`config.mk`:
```
export PLATFORM = ihp-sg13g2
export DESIGN_NAME = rr_arbiter_8
export DESIGN_NICKNAME = d
export VERILOG_FILES = /design/src/rtl/rr_arbiter_8.sv
export SDC_FILE = /design/constraint.sdc
export NUM_CORES = 1
export LEC_CHECK = 0
export ABC_AREA = 0
export ABC_CLOCK_PERIOD_IN_PS = 2600
export BUFFER_PORTS_ARGS = -buffer_cell sg13g2_buf_1
export CORE_MARGIN = 25
export CORE_UTILIZATION = 46
export DETAILED_ROUTE_END_ITERATION = 7
export PLACE_DENSITY = 0.61
export SKIP_LAST_GASP = 1
export SLEW_MARGIN = 20
export SYNTH_ARGS = -nofsm -noshare
export SYNTH_HDL_FRONTEND = slang
export SYNTH_SLANG_ARGS = --single-unit
```
`constraint.sdc`:
```
create_clock -name clk -period 2.6 [get_ports clk]
set_input_delay 0.26 -clock clk [delete_from_list [all_inputs] [get_ports clk]]
set_output_delay 0.26 -clock clk [all_outputs]
set_load 0.005 [all_outputs]
```
`src/rtl/rr_arbiter_8.sv`:
```
// ----------------------------------------------------------------------------
// rr_arbiter_8
//
// Eight-way round-robin arbiter for one shared decoded resource. It grants a
// single requester at a time and presents the grant both as a one-hot vector
// and as an index/valid pair that can drive a decoder_3to8 directly. A grant
// is held while its owner keeps requesting, for at most MAX_HOLD cycles when
// other requesters are waiting. Between any two grants there is always one
// cycle with all outputs low, so two selects never overlap on the resource.
//
// Parameters
//   MAX_HOLD  maximum consecutive grant cycles under competition (2..256)
//
// Ports
//   clk       rising-edge clock
//   rst_n     asynchronous active-low reset
//   en        arbiter enable; low releases the current grant and blocks new ones
//   req[7:0]  level-sensitive request vector, bit i = requester i
//   gnt[7:0]  registered one-hot grant, or all zero
//   gnt_idx   registered index of the current or most recent owner
//   gnt_vld   registered, equal to |gnt
//
// state | meaning
// ------+-------------------------------------------------------------------
// IDLE  | no owner; grant the next requester found from ptr
// GRANT | gnt_idx owns the resource; hold_cnt counts cycles of ownership
// GAP   | one forced dead cycle after a release; may grant again from ptr
// ----------------------------------------------------------------------------
module rr_arbiter_8 #(
   parameter int MAX_HOLD = 16
) (
   input  logic       clk,
   input  logic       rst_n,
   input  logic       en,
   input  logic [7:0] req,
   output logic [7:0] gnt,
   output logic [2:0] gnt_idx,
   output logic       gnt_vld
);

   localparam int HW = (MAX_HOLD > 1) ? $clog2(MAX_HOLD) : 1;
   localparam logic [HW-1:0] HOLD_LAST = HW'(MAX_HOLD - 1);

   typedef enum logic [1:0] {
      IDLE  = 2'd0,
      GRANT = 2'd1,
      GAP   = 2'd2
   } state_t;

   state_t        state;
   state_t        state_nxt;
   logic [2:0]    ptr;
   logic [2:0]    ptr_nxt;
   logic [HW-1:0] hold_cnt;
   logic [HW-1:0] hold_nxt;
   logic [7:0]    gnt_nxt;
   logic [2:0]    idx_nxt;
   logic          vld_nxt;

   logic [2:0]    winner;
   logic [2:0]    cand;
   logic          found;
   logic          any_req;
   logic          own_req;
   logic          others_req;

   assign any_req    = |req;
   assign own_req    = req[gnt_idx];
   assign others_req = |(req & ~(8'b1 << gnt_idx));

   // Rotating search: first set request at or above ptr, wrapping 7 -> 0.
   always_comb begin
      winner = ptr;
      cand   = '0;
      found  = 1'b0;
      for (int i = 0; i < 8; i++) begin
         cand = ptr + 3'(i);
         if (!found && req[cand]) begin
            winner = cand;
            found  = 1'b1;
         end
      end
   end

   always_comb begin
      state_nxt = state;
      ptr_nxt   = ptr;
      hold_nxt  = hold_cnt;
      gnt_nxt   = gnt;
      idx_nxt   = gnt_idx;
      vld_nxt   = gnt_vld;

      case (state)
         IDLE, GAP: begin
            // IDLE and GAP arbitrate identically; GAP exists only so the
            // released owner's select is low for one full cycle.
            if (en && any_req) begin
               state_nxt = GRANT;
               idx_nxt   = winner;
               gnt_nxt   = 8'b1 << winner;
               vld_nxt   = 1'b1;
               hold_nxt  = '0;
            end else begin
               state_nxt = IDLE;
               gnt_nxt   = 8'h00;
               vld_nxt   = 1'b0;
            end
         end

         GRANT: begin
            if (!own_req || !en || (hold_cnt == HOLD_LAST && others_req)) begin
               state_nxt = GAP;
               gnt_nxt   = 8'h00;
               vld_nxt   = 1'b0;
               ptr_nxt   = gnt_idx + 3'd1;
            end else if (hold_cnt == HOLD_LAST) begin
               // Sole requester: keep the grant and restart the hold window.
               hold_nxt = '0;
            end else begin
               hold_nxt = hold_cnt + HW'(1);
            end
         end

         default: begin
            state_nxt = IDLE;
            gnt_nxt   = 8'h00;
            vld_nxt   = 1'b0;
         end
      endcase
   end

   always_ff @(posedge clk or negedge rst_n) begin
      if (!rst_n) begin
         state    <= IDLE;
         ptr      <= 3'd0;
         hold_cnt <= '0;
         gnt      <= 8'h00;
         gnt_idx  <= 3'd0;
         gnt_vld  <= 1'b0;
      end else begin
         state    <= state_nxt;
         ptr      <= ptr_nxt;
         hold_cnt <= hold_nxt;
         gnt      <= gnt_nxt;
         gnt_idx  <= idx_nxt;
         gnt_vld  <= vld_nxt;
      end
   end

endmodule

```
### Yosys cells after proc, flatten, opt, wreduce, memory -nomap -nowiden

Cells that the tools add are included.

| word-level totals | value |
|---|---|
| bits of input ports | 11 |
| bits in registers | 21 |

| operators by class | value |
|---|---|
| shifts and indexed selects | 2 |
| magnitude comparators | 9 |
| mux-type cells | 45 |
| bitwise logic cells | 2 |
| reductions and logical operators | 28 |
| equality and inequality tests | 6 |
| add/subtract/negate cells | 9 |

Operators by type and width:

| operator | number |
|---|---|
| 3-bit by 4-bit less-than comparator with 1-bit output, second input constant | 9 |
| 1-bit binary-select mux with 3-bit select | 9 |
| 3-bit 2-to-1 mux | 7 |
| 1-bit 2-to-1 mux | 19 |
| 8-bit 2-to-1 mux | 2 |
| 8-bit one-hot mux with 2 select lines | 1 |
| 8-bit OR reduction | 2 |
| 1-bit by 3-bit left shift with 8-bit output, first input constant | 2 |
| 3-bit adder, second input constant | 4 |
| 4-bit 2-to-1 mux | 3 |
| 1-bit logical AND | 9 |
| 1-bit zero test | 9 |
| 8-bit AND | 1 |
| 8-bit NOT | 1 |
| 4-bit one-hot mux with 2 select lines | 1 |
| 3-bit by 1-bit adder with 3-bit output, second input constant | 2 |
| 3-bit by 2-bit adder with 3-bit output, second input constant | 2 |
| 2-bit != test, second input constant | 3 |
| 4-bit by 1-bit adder with 4-bit output, second input constant | 1 |
| 4-bit == test, second input constant | 1 |
| 2-bit one-hot mux with 2 select lines | 1 |
| 2-bit AND reduction | 2 |
| 3-bit AND reduction | 1 |
| 2-bit by 1-bit == test with 1-bit output, second input constant | 1 |
| 7 further kinds | 8 |

### Depth between registers and ports, before layout

Gate-level depths: netlist (run 1).

| depth | value |
|---|---|
| depth after elaboration | 27 |
| gate-level depth with buffers | 11 |
| mapped depth without buffers | 8 |

### Worst setup path after synthesis (run 1)

No wires, ideal clock.

| timing path | value |
|---|---|
| path type | in2reg |
| start | input port req[5] |
| end | register gnt_idx[1] |
| required time | 2.480 ns |
| path slack | 1.077 ns |
| arrival | 1.403 ns |
| setup time | 0.120 ns |
| stages | 9 |
| cell sequence | buf_2 mux4_1 and2_1 a221oi_1 a21oi_1 o21ai_1 a22oi_1 xnor2_1 mux2_1 |

| between the ends | value |
|---|---|
| cells in the longest elaborated chain, start to end | 24 |
| elaborated cells on any way between the ends | 47 |

Ends and longest elaborated chain:

| item | RTL line | text |
|---|---|---|
| from (decl) | 35 | `input logic [7:0] req,` |
| 1-bit binary-select mux with 3-bit select | 78 | `if (!found && req[cand]) begin` |
| 1-bit 2-to-1 mux (not written as such) | 78 |  |
| 1-bit 2-to-1 mux | 78 |  |
| 1-bit zero test | 78 |  |
| 1-bit logical AND | 78 |  |
| 1-bit 2-to-1 mux | 78 |  |
| 1-bit zero test | 78 |  |
| 1-bit logical AND | 78 |  |
| [... 8 more ...] | - |  |
| 1-bit logical AND | 78 |  |
| 1-bit 2-to-1 mux | 78 |  |
| 1-bit zero test | 78 |  |
| 1-bit logical AND | 78 |  |
| 1-bit 2-to-1 mux | 78 |  |
| 1-bit zero test | 78 |  |
| 1-bit logical AND | 78 |  |
| 3-bit 2-to-1 mux | 78 |  |
| to (signal assigned) | 145 | `gnt_idx <= idx_nxt;` |
| to (decl) | 37 | `output logic [2:0] gnt_idx,` |

Parallel ways exist; a longest one is shown, timed or not. The select of a mux whose other input is x is not followed.
A chain may end at the register's enable or synchronous reset.

### Worst setup path in the final report (run 1)

| timing path | value |
|---|---|
| start | register ptr[1] |
| end | register gnt[4] |

| between the ends | value |
|---|---|
| cells in the longest elaborated chain, start to end | 27 |
| elaborated cells on any way between the ends | 54 |

Ends and longest elaborated chain:

| item | RTL line | text |
|---|---|---|
| from (decl) | 52 | `logic [2:0] ptr;` |
| from (signal assigned) | 142 | `ptr <= ptr_nxt;` |
| parallel branches: the longest is 23 deep, another holds 3-bit by 1-bit adder with 3-bit output | - |  |
| 3-bit 2-to-1 mux (*) | 78 |  |
| 1-bit by 3-bit left shift with 8-bit output (*) | 100 | `gnt_nxt = 8'b1 << winner;` |
| 8-bit 2-to-1 mux (*) | 97 | `if (en && any_req) begin` |
| 8-bit one-hot mux with 2 select lines (*) | 93 | `case (state)` |
| to (signal assigned) | 144 | `gnt <= gnt_nxt;` |
| to (decl) | 36 | `output logic [7:0] gnt,` |

Every way passes the cells marked *. The select of a mux whose other input is x is not followed.

==> results.py, run 1 <==
metrics = {
    "setup_path": {
        "crit_type": "reg2reg",
        "cpMostUsedCell": "nand3_1",
        "startpoint_type": "register",
        "critical_path_required_ns": 2.66,
        "cpPeakStageDelay_ns": 0.29,
        "path_buf_inv": 2,
        "slowest_stage": "dfrbpq_1",
        "path_delay_family": "simple AND/OR/NAND/NOR gates",
        "endpoint_kind": "register",
        "critPathMaxFanout": 8,
        "path_cells": "buf_1 > buf_2 > xnor2_1 > mux2_1 > and2_1 > nand3_1 > nand3_1 > a22oi_1 > nand2_1 > o21ai_1",
        "cp.arrival_ns": 2.01,
    },
    "timing": {
        "fanout_violations": 0,
        "skew_ns": 0.00246,
        "period_share": 0.751,
        "finalHoldViolCount": 0,
        "slew_headroom": 0.865,
        "rsz0062_at_grt": "false",
        "worst_pin_slew_ns": 0.339,
        "min_period_ns": 1.95,
        "setup_viol": 0,
        "fmax_ghz": 0.512,
        "drv_slew": 0,
        "fin_tns_setup_ns": 0,
    },
    "clock_tree": {
        "cts_tree": "done",
        "clkLatencyLatePin_ns": 0.19,
        "cts.clk_slew.worst_paths_ns": 0.04,
        "cts.sinks": 20,
        "ctsRootBufferMaster": "buf_4",
        "cts.repair.resized": 0,
        "numCtsBuffers": 5,
        "htree_levels": 2,
        "clockBufferDepth": 2,
        "hold_buffers": 0,
        "cts_setup_buffers": 0,
    },
    "drt": {
        "wl_metal3_um": 3400,
        "dr.first_iter.drc_count": 92,
        "drt_wl_total_um": 6920,
        "wl_metal4_um": 20,
        "post_drt_wl_per_cell_um": 25.0,
        "wl_metal2_um": 3500,
        "vias": 1816,
        "drc": 0,
        "vias_per_cell": 6.56,
        "first_pass_iters": 4,
        "antenna_left": 0,
    },
    "floorplan": {
        "design.core.area_um2": 7720,
        "io_pins": 23,
        "die-area_um2": 19500,
        "rows": 23,
        "die_x_um": 139,
        "die_y_um": 139,
        "taps": 0,
        "start_util": 0.477,
    },
    "power_and_ir_drop": {
        "power_leakage_nw": 261,
        "total_power_mw": 1.98,
        "max-vdd-ir-drop_uv": 6150,
        "powerDensity_nw_per_um2": 521,
    },
    "job": {
        "drv_cap": 0,
    },
    "final_layout": {
        "fin_cells": 277,
        "drive_gt1_frac": 0.0361,
        "nNetsFinal": 290,
        "antenna_cells": 0,
        "synthToLayoutAreaGrowth_pct": 3.35,
    },
    "global_route": {
        "grt_pass1_vias": 1890,
        "global_route.overflow_total": 0,
        "antenna_found_initial": 0,
        "grt_start_max_net_pins": 9,
        "track_usage": 0.0484,
        "grt_pass1_wl_um": 11100,
    },
    "placed_design": {
        "gp_congestion": 0.483,
        "numPortBuffers": 22,
        "placedCellCount": 272,
        "dp_hpwl_um": 5620,
    },
    "status": {
        "status": "finished clean",
    },
    "yosys": {
        "synth_warnings": 1,
        "synth.distinct_cells": 31,
        "syn_area_um2": 3680,
        "seq_area_frac_synth": 0.266,
        "synth_seq_cells": 20,
        "syn-mean-instance-area_um2": 15.0,
        "synthCells": 246,
        "syn_nets": 257,
    },
    "worst_hold_path": {
        "hp-class": "reg2reg",
    },
}
-- registers in the layout (all words and copies together), names as in the netlist --
name and cells:
gnt 8, gnt_idx 3, gnt_vld 1, hold_cnt 4, ptr 3, state 1
-- final timing paths --
path | startpoint | to | slack, ns | cells past startpoint
worst max-delay path | ptr[1] | gnt[4] | 0.65 | 10
worst min-delay path | gnt[7] | gnt[7] | 0.29 | 2
worst max register to register | ptr[1] | gnt[4] | 0.65 | 10
worst min register to register | gnt[7] | gnt[7] | 0.29 | 2
max in group asynchronous | rst_n | hold_cnt[2] | 1.69 | 3
min in group asynchronous | rst_n | ptr[0] | 0.39 | 1
-- cell families after synthesis --
| group | count (synthesis) | synth area share |
|---|---|---|
| AND/OR/NAND/NOR | 107 | 0.255 |
| flip-flops | 20 | 0.266 |
| AO/OA/AOI/OAI | 54 | 0.151 |
| multiplexers | 30 | 0.213 |
| XOR/XNOR | 6 | 0.0236 |
| buffers and inverters | 29 | 0.0911 |
-- final cells by class --
type	count	area, um^2
clock buffer	5	72.6
fill	466	3910
inverter	10	54.4
multi-input combinational	197	2370
sequential	20	980
timing repair buffer	45	332
-- through the flow --
stage	utilization	setup WS (ns)	hold slack (ns)	instance area, um^2
2_1_floorplan	-	1.08	0.270	3680
3_3_place_gp	0.484	0.682	0.271	3730
3_5_place_dp	0.484	0.686	0.276	3730
4_1_cts	0.493	0.666	0.288	3810
5_1_grt	0.493	0.507	0.298	3810
6_report	0.493	0.647	0.286	3810
-- tightest hold or removal path, stage by stage (launching register included) --
cell	delay, ns
dfrbpq_1	0.18
nand2_1	0.03
o21ai_1	0.04
-- Yosys cell counts --
| master | n | area (um^2) |
|---|---|---|
| nand2_1 | 29 | 210 |
| o21ai_1 | 24 | 218 |
| dfrbpq_1 | 20 | 980 |
| nor2_1 | 19 | 138 |
| mux2_1 | 18 | 327 |
| and2_1 | 16 | 145 |
| mux4_1 | 12 | 457 |
| a21oi_1 | 11 | 99.8 |
| buf_2 | 11 | 99.8 |
| nor2b_1 | 11 | 99.8 |
| inv_1 | 10 | 54.4 |
| a21o_1 | 8 | 102 |
| a22oi_1 | 6 | 65.1 |
| nand4_1 | 6 | 65.3 |
| nand3b_1 | 5 | 63.5 |
| xnor2_1 | 5 | 72.6 |
| a221oi_1 | 4 | 58.1 |
| nor3_1 | 4 | 36.3 |
| nand2b_1 | 3 | 27.2 |
| nand3_1 | 3 | 27.2 |
| nor4_1 | 3 | 32.7 |
| or2_1 | 3 | 27.2 |
| and3_1 | 2 | 25.4 |
| buf_1 | 2 | 14.5 |
| buf_16 | 2 | 90.7 |
| buf_4 | 2 | 29.0 |
| buf_8 | 2 | 47.2 |
| or3_1 | 2 | 25.4 |
| a21oi_2 | 1 | 14.5 |
| nor3_2 | 1 | 16.3 |
| xor2_1 | 1 | 14.5 |
-- report_power, final --
part	internal (mW)	switching (mW)	total [mW]
clock network	0.0706	0.0668	0.138
logic	0.591	0.599	1.19
registers	0.576	0.0788	0.655
total	1.24	0.744	1.98
-- cell usage in the layout (no fill, tap or decap), drive strengths merged, types with 6 or more instances in the layout --
master  count
a21o        8
a21oi      12
a22oi       6
and2       16
buf        50
dfrbpq     20
inv        10
mux2       18
mux4       12
nand2      29
nand4       6
nor2       19
nor2b      11
o21ai      24
-- per-layer routing --
| metal | track usage | vias up | share of wire |
|---|---|---|---|
| Metal5 | 0 | - | 0 |
| Metal4 | 0 | 0 | 0.0029 |
| Metal3 | 0.0861 | 6 | 0.49 |
| Metal2 | 0.110 | 844 | 0.51 |
| Metal1 | - | 966 | - |
No activity file was read; power rests on OpenSTA's default activity.
==> run 2, diff against run 1 <==
Settings changed: ABC_CLOCK_PERIOD_IN_PS 2600 to 1900.
Clock period 2.6 ns to 1.9 ns, I/O delays scaled along.
==> run 2 against run 1 <==
Net effect: count of clock-buffer cells in the layout unchanged; critical path depth down 1; combinational power up 45%; non-clock buffer count up 11; clock power increased by 41%; flip-flop and latch count unchanged; design area increased by 3.0%; register-to-register slack worse by 0.51 ns; worst hold slack worse by 0.00053 ns; clock skew is 0.0045 ns higher; utilization grew 1.5 points; routed wire length grew 6.2%; critical endpoint is now gnt[3].
==> results.py, run 2 (synthesis results as in run 1) <==
metrics = {
    "worst_hold_path": {
        "holdPathEnd": "gnt[6]",
        "min_path_cells": 2,
        "min_from": "gnt[6]",
        "hp-class": "reg2reg",
    },
    "final_layout": {
        "drive_gt1_frac": 0.0694,
        "largest-register": "gnt",
        "fill_cells": 473,
        "final_common_cell": "buf_1",
        "antenna_cells": 0,
        "nNetsFinal": 301,
        "post-route-util": 0.508,
        "largest_reg_flops": 8,
        "top_regs": "gnt (8), hold_cnt (4)",
        "fin_area_um2": 3920,
        "multiInputGateArea_um2": 2370,
        "synthToLayoutAreaGrowth_pct": 6.40,
        "final_cell_mix": "44 x buf_1, 29 x nand2_1, 24 x o21ai_1, 19 x nor2_1, 19 x dfrbpq_1",
        "regArea_um2": 982,
    },
    "floorplan": {
        "design.core.area_um2": 7720,
        "die_x_um": 139,
        "start_util": 0.477,
        "rows": 23,
        "die_y_um": 139,
        "taps": 0,
        "die-area_um2": 19500,
        "io_pins": 23,
    },
    "drt": {
        "dr.first_iter.drc_count": 141,
        "vias": 1887,
        "vias_per_cell": 6.55,
        "post_drt_wl_per_cell_um": 25.5,
        "drt_wl_total_um": 7340,
        "drc": 0,
        "antenna_left": 0,
        "first_pass_iters": 4,
    },
    "setup_path": {
        "path_cells": "buf_2 > mux4_1 > nand3b_1 > nand4_1 > nand3b_1 > o21ai_1 > a22oi_1 > xor2_1 > o21ai_1",
        "path_delay_family": "simple AND/OR/NAND/NOR gates",
        "cp.arrival_ns": 1.83,
        "r2r_slack_ns": 0.14,
        "path_buf_inv": 1,
        "rr_endpoint": "gnt[3]",
        "cpPeakStageDelay_ns": 0.28,
        "critPathMaxFanout": 8,
        "crit_type": "reg2reg",
        "endpoint_kind": "register",
        "startpoint_type": "register",
        "reg2reg_from": "ptr[1]",
        "slowest_stage": "mux4_1",
        "critical_path_required_ns": 1.96,
        "reg2reg_depth": 9,
    },
    "timing": {
        "setup_viol": 0,
        "fin_tns_setup_ns": 0,
        "slew_headroom": 0.901,
        "rsz0062_at_grt": "false",
        "drv_slew": 0,
        "fanout_violations": 0,
        "fmax_ghz": 0.567,
        "period_share": 0.929,
        "min_period_ns": 1.76,
        "worst_pin_slew_ns": 0.249,
        "skew_ns": 0.00691,
        "finalHoldViolCount": 0,
    },
    "placed_design": {
        "place_area_um2": 3830,
        "gp_congestion": 0.482,
        "numPortBuffers": 22,
        "dp_hpwl_um": 5840,
    },
    "clock_tree": {
        "clockBufferDepth": 2,
        "cts.clk_slew.worst_paths_ns": 0.05,
        "clkLatencyLatePin_ns": 0.19,
        "ctsRootBufferMaster": "buf_4",
        "hold_buffers": 0,
        "numCtsBuffers": 5,
        "cts_tree": "done",
        "cts.sinks": 20,
        "htree_levels": 2,
    },
    "global_route": {
        "grt_pass1_wl_um": 11500,
        "antenna_found_initial": 0,
        "grt_pass1_vias": 1921,
        "grt_start_max_net_pins": 9,
        "track_usage": 0.0516,
        "global_route.overflow_total": 0,
    },
    "power_and_ir_drop": {
        "p_sw_mw": 1.06,
        "max-vdd-ir-drop_uv": 5140,
        "swShare": 0.377,
        "power_frac_clock": 0.069,
        "powerDensity_nw_per_um2": 721,
        "total_power_mw": 2.82,
        "p_seq_frac": 0.321,
        "comb_power_share": 0.610,
        "power_leakage_nw": 250,
        "intPower_mw": 1.76,
    },
    "job": {
        "drv_cap": 0,
    },
    "status": {
        "status": "finished clean",
    },
}
[run 2: cell count changes in the layout (fill, tap and decap cells not counted)]
cell	change
buf_8	+1
dfrbpq_1	-1
buf_1	+2
buf_2	+8
dfrbpq_2	+1
[run 2: how the worst max path moves through the flow]
stage               startpoint          to  slack, ns  cells after the start
floorplan               ptr[1]  gnt_idx[1]       0.42                     10
global placement        ptr[1]      gnt[1]       0.04                     10
detailed placement      ptr[1]      gnt[3]       0.04                      9
CTS                     ptr[1]      gnt[3]       0.01                      9
global route            ptr[0]      gnt[4]       0.02                     10
finish                  ptr[1]      gnt[3]       0.14                      9
[run 2: layer usage]
metal   routed length, um  track usage  share of wire  vias to the layer above
Metal1                  -            -              -                      990
Metal2               3720        0.120           0.51                      877
Metal3               3540       0.0885           0.48                       20
Metal4                 87     0.000936          0.012                        0
Metal5                  0            0              0                        -
[run 2: layout make-up]
cell class,count,area share
sequential,20,0.250
timing repair buffer,56,0.113
multi-input combinational,197,0.604
inverter,10,0.0139
clock buffer,5,0.0185
[run 2: worst reg2reg max path, stage by stage, from the launching register on]
cell	delay, ns
dfrbpq_2	0.26
buf_2	0.16
mux4_1	0.28
nand3b_1	0.16
nand4_1	0.11
nand3b_1	0.10
o21ai_1	0.05
a22oi_1	0.13
xor2_1	0.25
o21ai_1	0.12
[run 2: timing repair]
item                                    4_1_cts  5_1_grt
setup buffers                                 0        2
resized for setup                             0        1
endpoints found under the setup margin        0       11
[run 2: power groups by stage]
stage / sequential (mW) / combinational [mW] / clock (mW)
finish: 0.905 / 1.72 / 0.195
global route: 0.923 / 1.87 / 0.222
CTS: 0.902 / 1.68 / 0.198
detailed placement: 0.911 / 1.67 / 0
global placement: 0.906 / 1.67 / 0
floorplan: 0.858 / 1.42 / 0
[run 2: per-stage QoR]
stage / std cells / hold slack, ns / setup slack, ns
after global placement: 281 / 0.274 / 0.0419
after floorplan: 246 / 0.270 / 0.423
after detailed placement: 281 / 0.276 / 0.0405
after CTS: 286 / 0.288 / 0.0137
final: 288 / 0.285 / 0.135
after global routing: 288 / 0.300 / 0.0207
==> run 3, diff against run 2 <==
Settings changed: CORE_MARGIN 25 to 20, SLEW_MARGIN 20 to 25.
==> run 3 against run 2 <==
Net effect: design area rose by 0.19%; setup slack better by 0.0036 ns; routed wire length is 4.8% lower; critical path depth unchanged; via count is 0.58% higher; sequential share of layout area shrank 0.093 points; global-route usage rose by 0.94 points; flip-flop and latch count did not move; utilization grew 2.1 points; worst hold slack worse by 0.0043 ns; sequential power is 0.4% lower.
==> results.py, run 3 (synthesis results as in run 1) <==
metrics = {
    "setup_path": {
        "path_buf_inv": 1,
        "reg2reg_depth": 9,
        "startpoint_type": "register",
        "path_delay_family": "multiplexers",
        "endpoint": "gnt_idx[1]",
        "rr_endpoint": "gnt_idx[1]",
        "r2r_slack_ns": 0.14,
        "slowest_stage": "mux4_1",
        "path_cells": "buf_4 > mux4_1 > and3_1 > a21oi_2 > and2_1 > o21ai_1 > a22oi_1 > xnor2_1 > mux2_1",
        "startpoint": "ptr[1]",
        "critical_path_required_ns": 1.97,
        "cp.arrival_ns": 1.83,
        "crit_cells": 9,
        "endpoint_kind": "register",
        "cpPeakStageDelay_ns": 0.26,
        "reg2reg_from": "ptr[1]",
        "crit_type": "reg2reg",
        "critPathMaxFanout": 8,
    },
    "global_route": {
        "global_route.overflow_total": 0,
        "grt_pass1_vias": 1996,
        "antenna_found_initial": 0,
        "grt_start_max_net_pins": 9,
        "track_usage": 0.0610,
        "grt_pass1_wl_um": 11600,
    },
    "timing": {
        "drv_slew": 0,
        "setup_viol": 0,
        "fmax_ghz": 0.568,
        "slew_headroom": 0.898,
        "rsz0062_at_grt": "false",
        "worst_pin_slew_ns": 0.256,
        "period_share": 0.927,
        "hold_ws_ns": 0.281,
        "skew_ns": 0.00330,
        "fin_tns_setup_ns": 0,
        "finalHoldViolCount": 0,
        "min_period_ns": 1.76,
        "fanout_violations": 0,
    },
    "floorplan": {
        "die-area_um2": 16800,
        "die_x_um": 129,
        "die_y_um": 129,
        "io_pins": 23,
        "taps": 0,
        "rows": 22,
        "design.core.area_um2": 7420,
        "start_util": 0.496,
    },
    "final_layout": {
        "final_common_cell": "buf_1",
        "antenna_cells": 0,
        "fill_cells": 435,
        "synthToLayoutAreaGrowth_pct": 6.60,
        "largest_reg_flops": 8,
        "fin_area_um2": 3930,
        "drive_gt1_frac": 0.0481,
        "post-route-util": 0.529,
        "top_regs": "gnt (8), hold_cnt (4)",
        "final_cell_mix": "52 x buf_1, 29 x nand2_1, 24 x o21ai_1, 20 x dfrbpq_1, 19 x nor2_1",
        "nNetsFinal": 304,
        "largest-register": "gnt",
    },
    "drt": {
        "wl_metal3_um": 3550,
        "post_drt_wl_per_cell_um": 24.0,
        "vias": 1898,
        "drc": 0,
        "drt_wl_total_um": 7000,
        "first_pass_iters": 4,
        "vias_per_cell": 6.52,
        "dr.first_iter.drc_count": 91,
        "wl_metal4_um": 85,
        "antenna_left": 0,
        "wl_metal2_um": 3360,
    },
    "power_and_ir_drop": {
        "power_leakage_nw": 236,
        "swShare": 0.371,
        "power_frac_clock": 0.068,
        "p_seq_frac": 0.326,
        "max-vdd-ir-drop_uv": 4660,
        "intPower_mw": 1.74,
        "comb_power_share": 0.606,
        "total_power_mw": 2.77,
        "powerDensity_nw_per_um2": 705,
        "p_sw_mw": 1.03,
    },
    "placed_design": {
        "place_area_um2": 3830,
        "dp_hpwl_um": 5730,
        "numPortBuffers": 22,
        "gp_congestion": 0.514,
    },
    "clock_tree": {
        "clkLatencyLatePin_ns": 0.19,
        "ctsRootBufferMaster": "buf_4",
        "cts.sinks": 20,
        "numCtsBuffers": 5,
        "hold_buffers": 0,
        "htree_levels": 2,
        "cts.clk_slew.worst_paths_ns": 0.04,
        "cts_tree": "done",
        "clockBufferDepth": 2,
    },
    "job": {
        "drv_cap": 0,
    },
    "worst_hold_path": {
        "hp-class": "reg2reg",
    },
    "status": {
        "status": "finished clean",
    },
}
-- run 3: layout make-up --
type / count / area, um^2 / area share
multi-input combinational: 197 / 2370 / 0.603
sequential: 20 / 980 / 0.250
timing repair buffer: 59 / 452 / 0.115
clock buffer: 5 / 72.6 / 0.0185
inverter: 10 / 54.4 / 0.0139
-- run 3: per-stage QoR --
step,setup slack [ns],instances
after global routing,0.0123,291
final,0.139,291
after CTS,0.108,288
after detailed placement,0.119,283
after global placement,0.143,283
after floorplan,0.423,246
-- run 3: worst min path at each step --
stage | end | cells after the start | from | slack (ns)
after detailed placement | gnt[7] | 2 | gnt[7] | 0.28
after floorplan | gnt[0] | 2 | gnt[0] | 0.27
after global placement | gnt[7] | 2 | gnt[7] | 0.27
after global routing | gnt[0] | 2 | gnt[0] | 0.30
final | gnt[7] | 2 | gnt[7] | 0.28
after CTS | gnt[7] | 2 | gnt[7] | 0.29
-- run 3: worst register-to-register path, stage by stage, from the launching register on --
cell and delay (ns):
dfrbpq_1 0.25, buf_4 0.18, mux4_1 0.26, and3_1 0.11
a21oi_2 0.15, and2_1 0.13, o21ai_1 0.06, a22oi_1 0.13
xnor2_1 0.25, mux2_1 0.15
-- run 3: power groups by stage --
stage / Combinational, mW / Clock [mW] / Sequential, mW
3_5_place_dp: 1.65 / 0 / 0.911
3_3_place_gp: 1.65 / 0 / 0.907
6_report: 1.68 / 0.189 / 0.901
4_1_cts: 1.66 / 0.193 / 0.902
2_1_floorplan: 1.42 / 0 / 0.858
5_1_grt: 1.85 / 0.211 / 0.919
-- run 3: what timing repair did --
item,4_1_cts,5_1_grt
hold endpoints to repair,0,0
setup buffers,0,3
resized for setup,0,1
endpoints found under the setup margin,0,10
-- run 3: layer usage --
layer / up-vias / track usage / part of all wire
Metal1: 993 / - / -
Metal2: 885 / 0.137 / 0.48
Metal5: - / 0 / 0
Metal4: 0 / 0 / 0.012
Metal3: 20 / 0.110 / 0.51
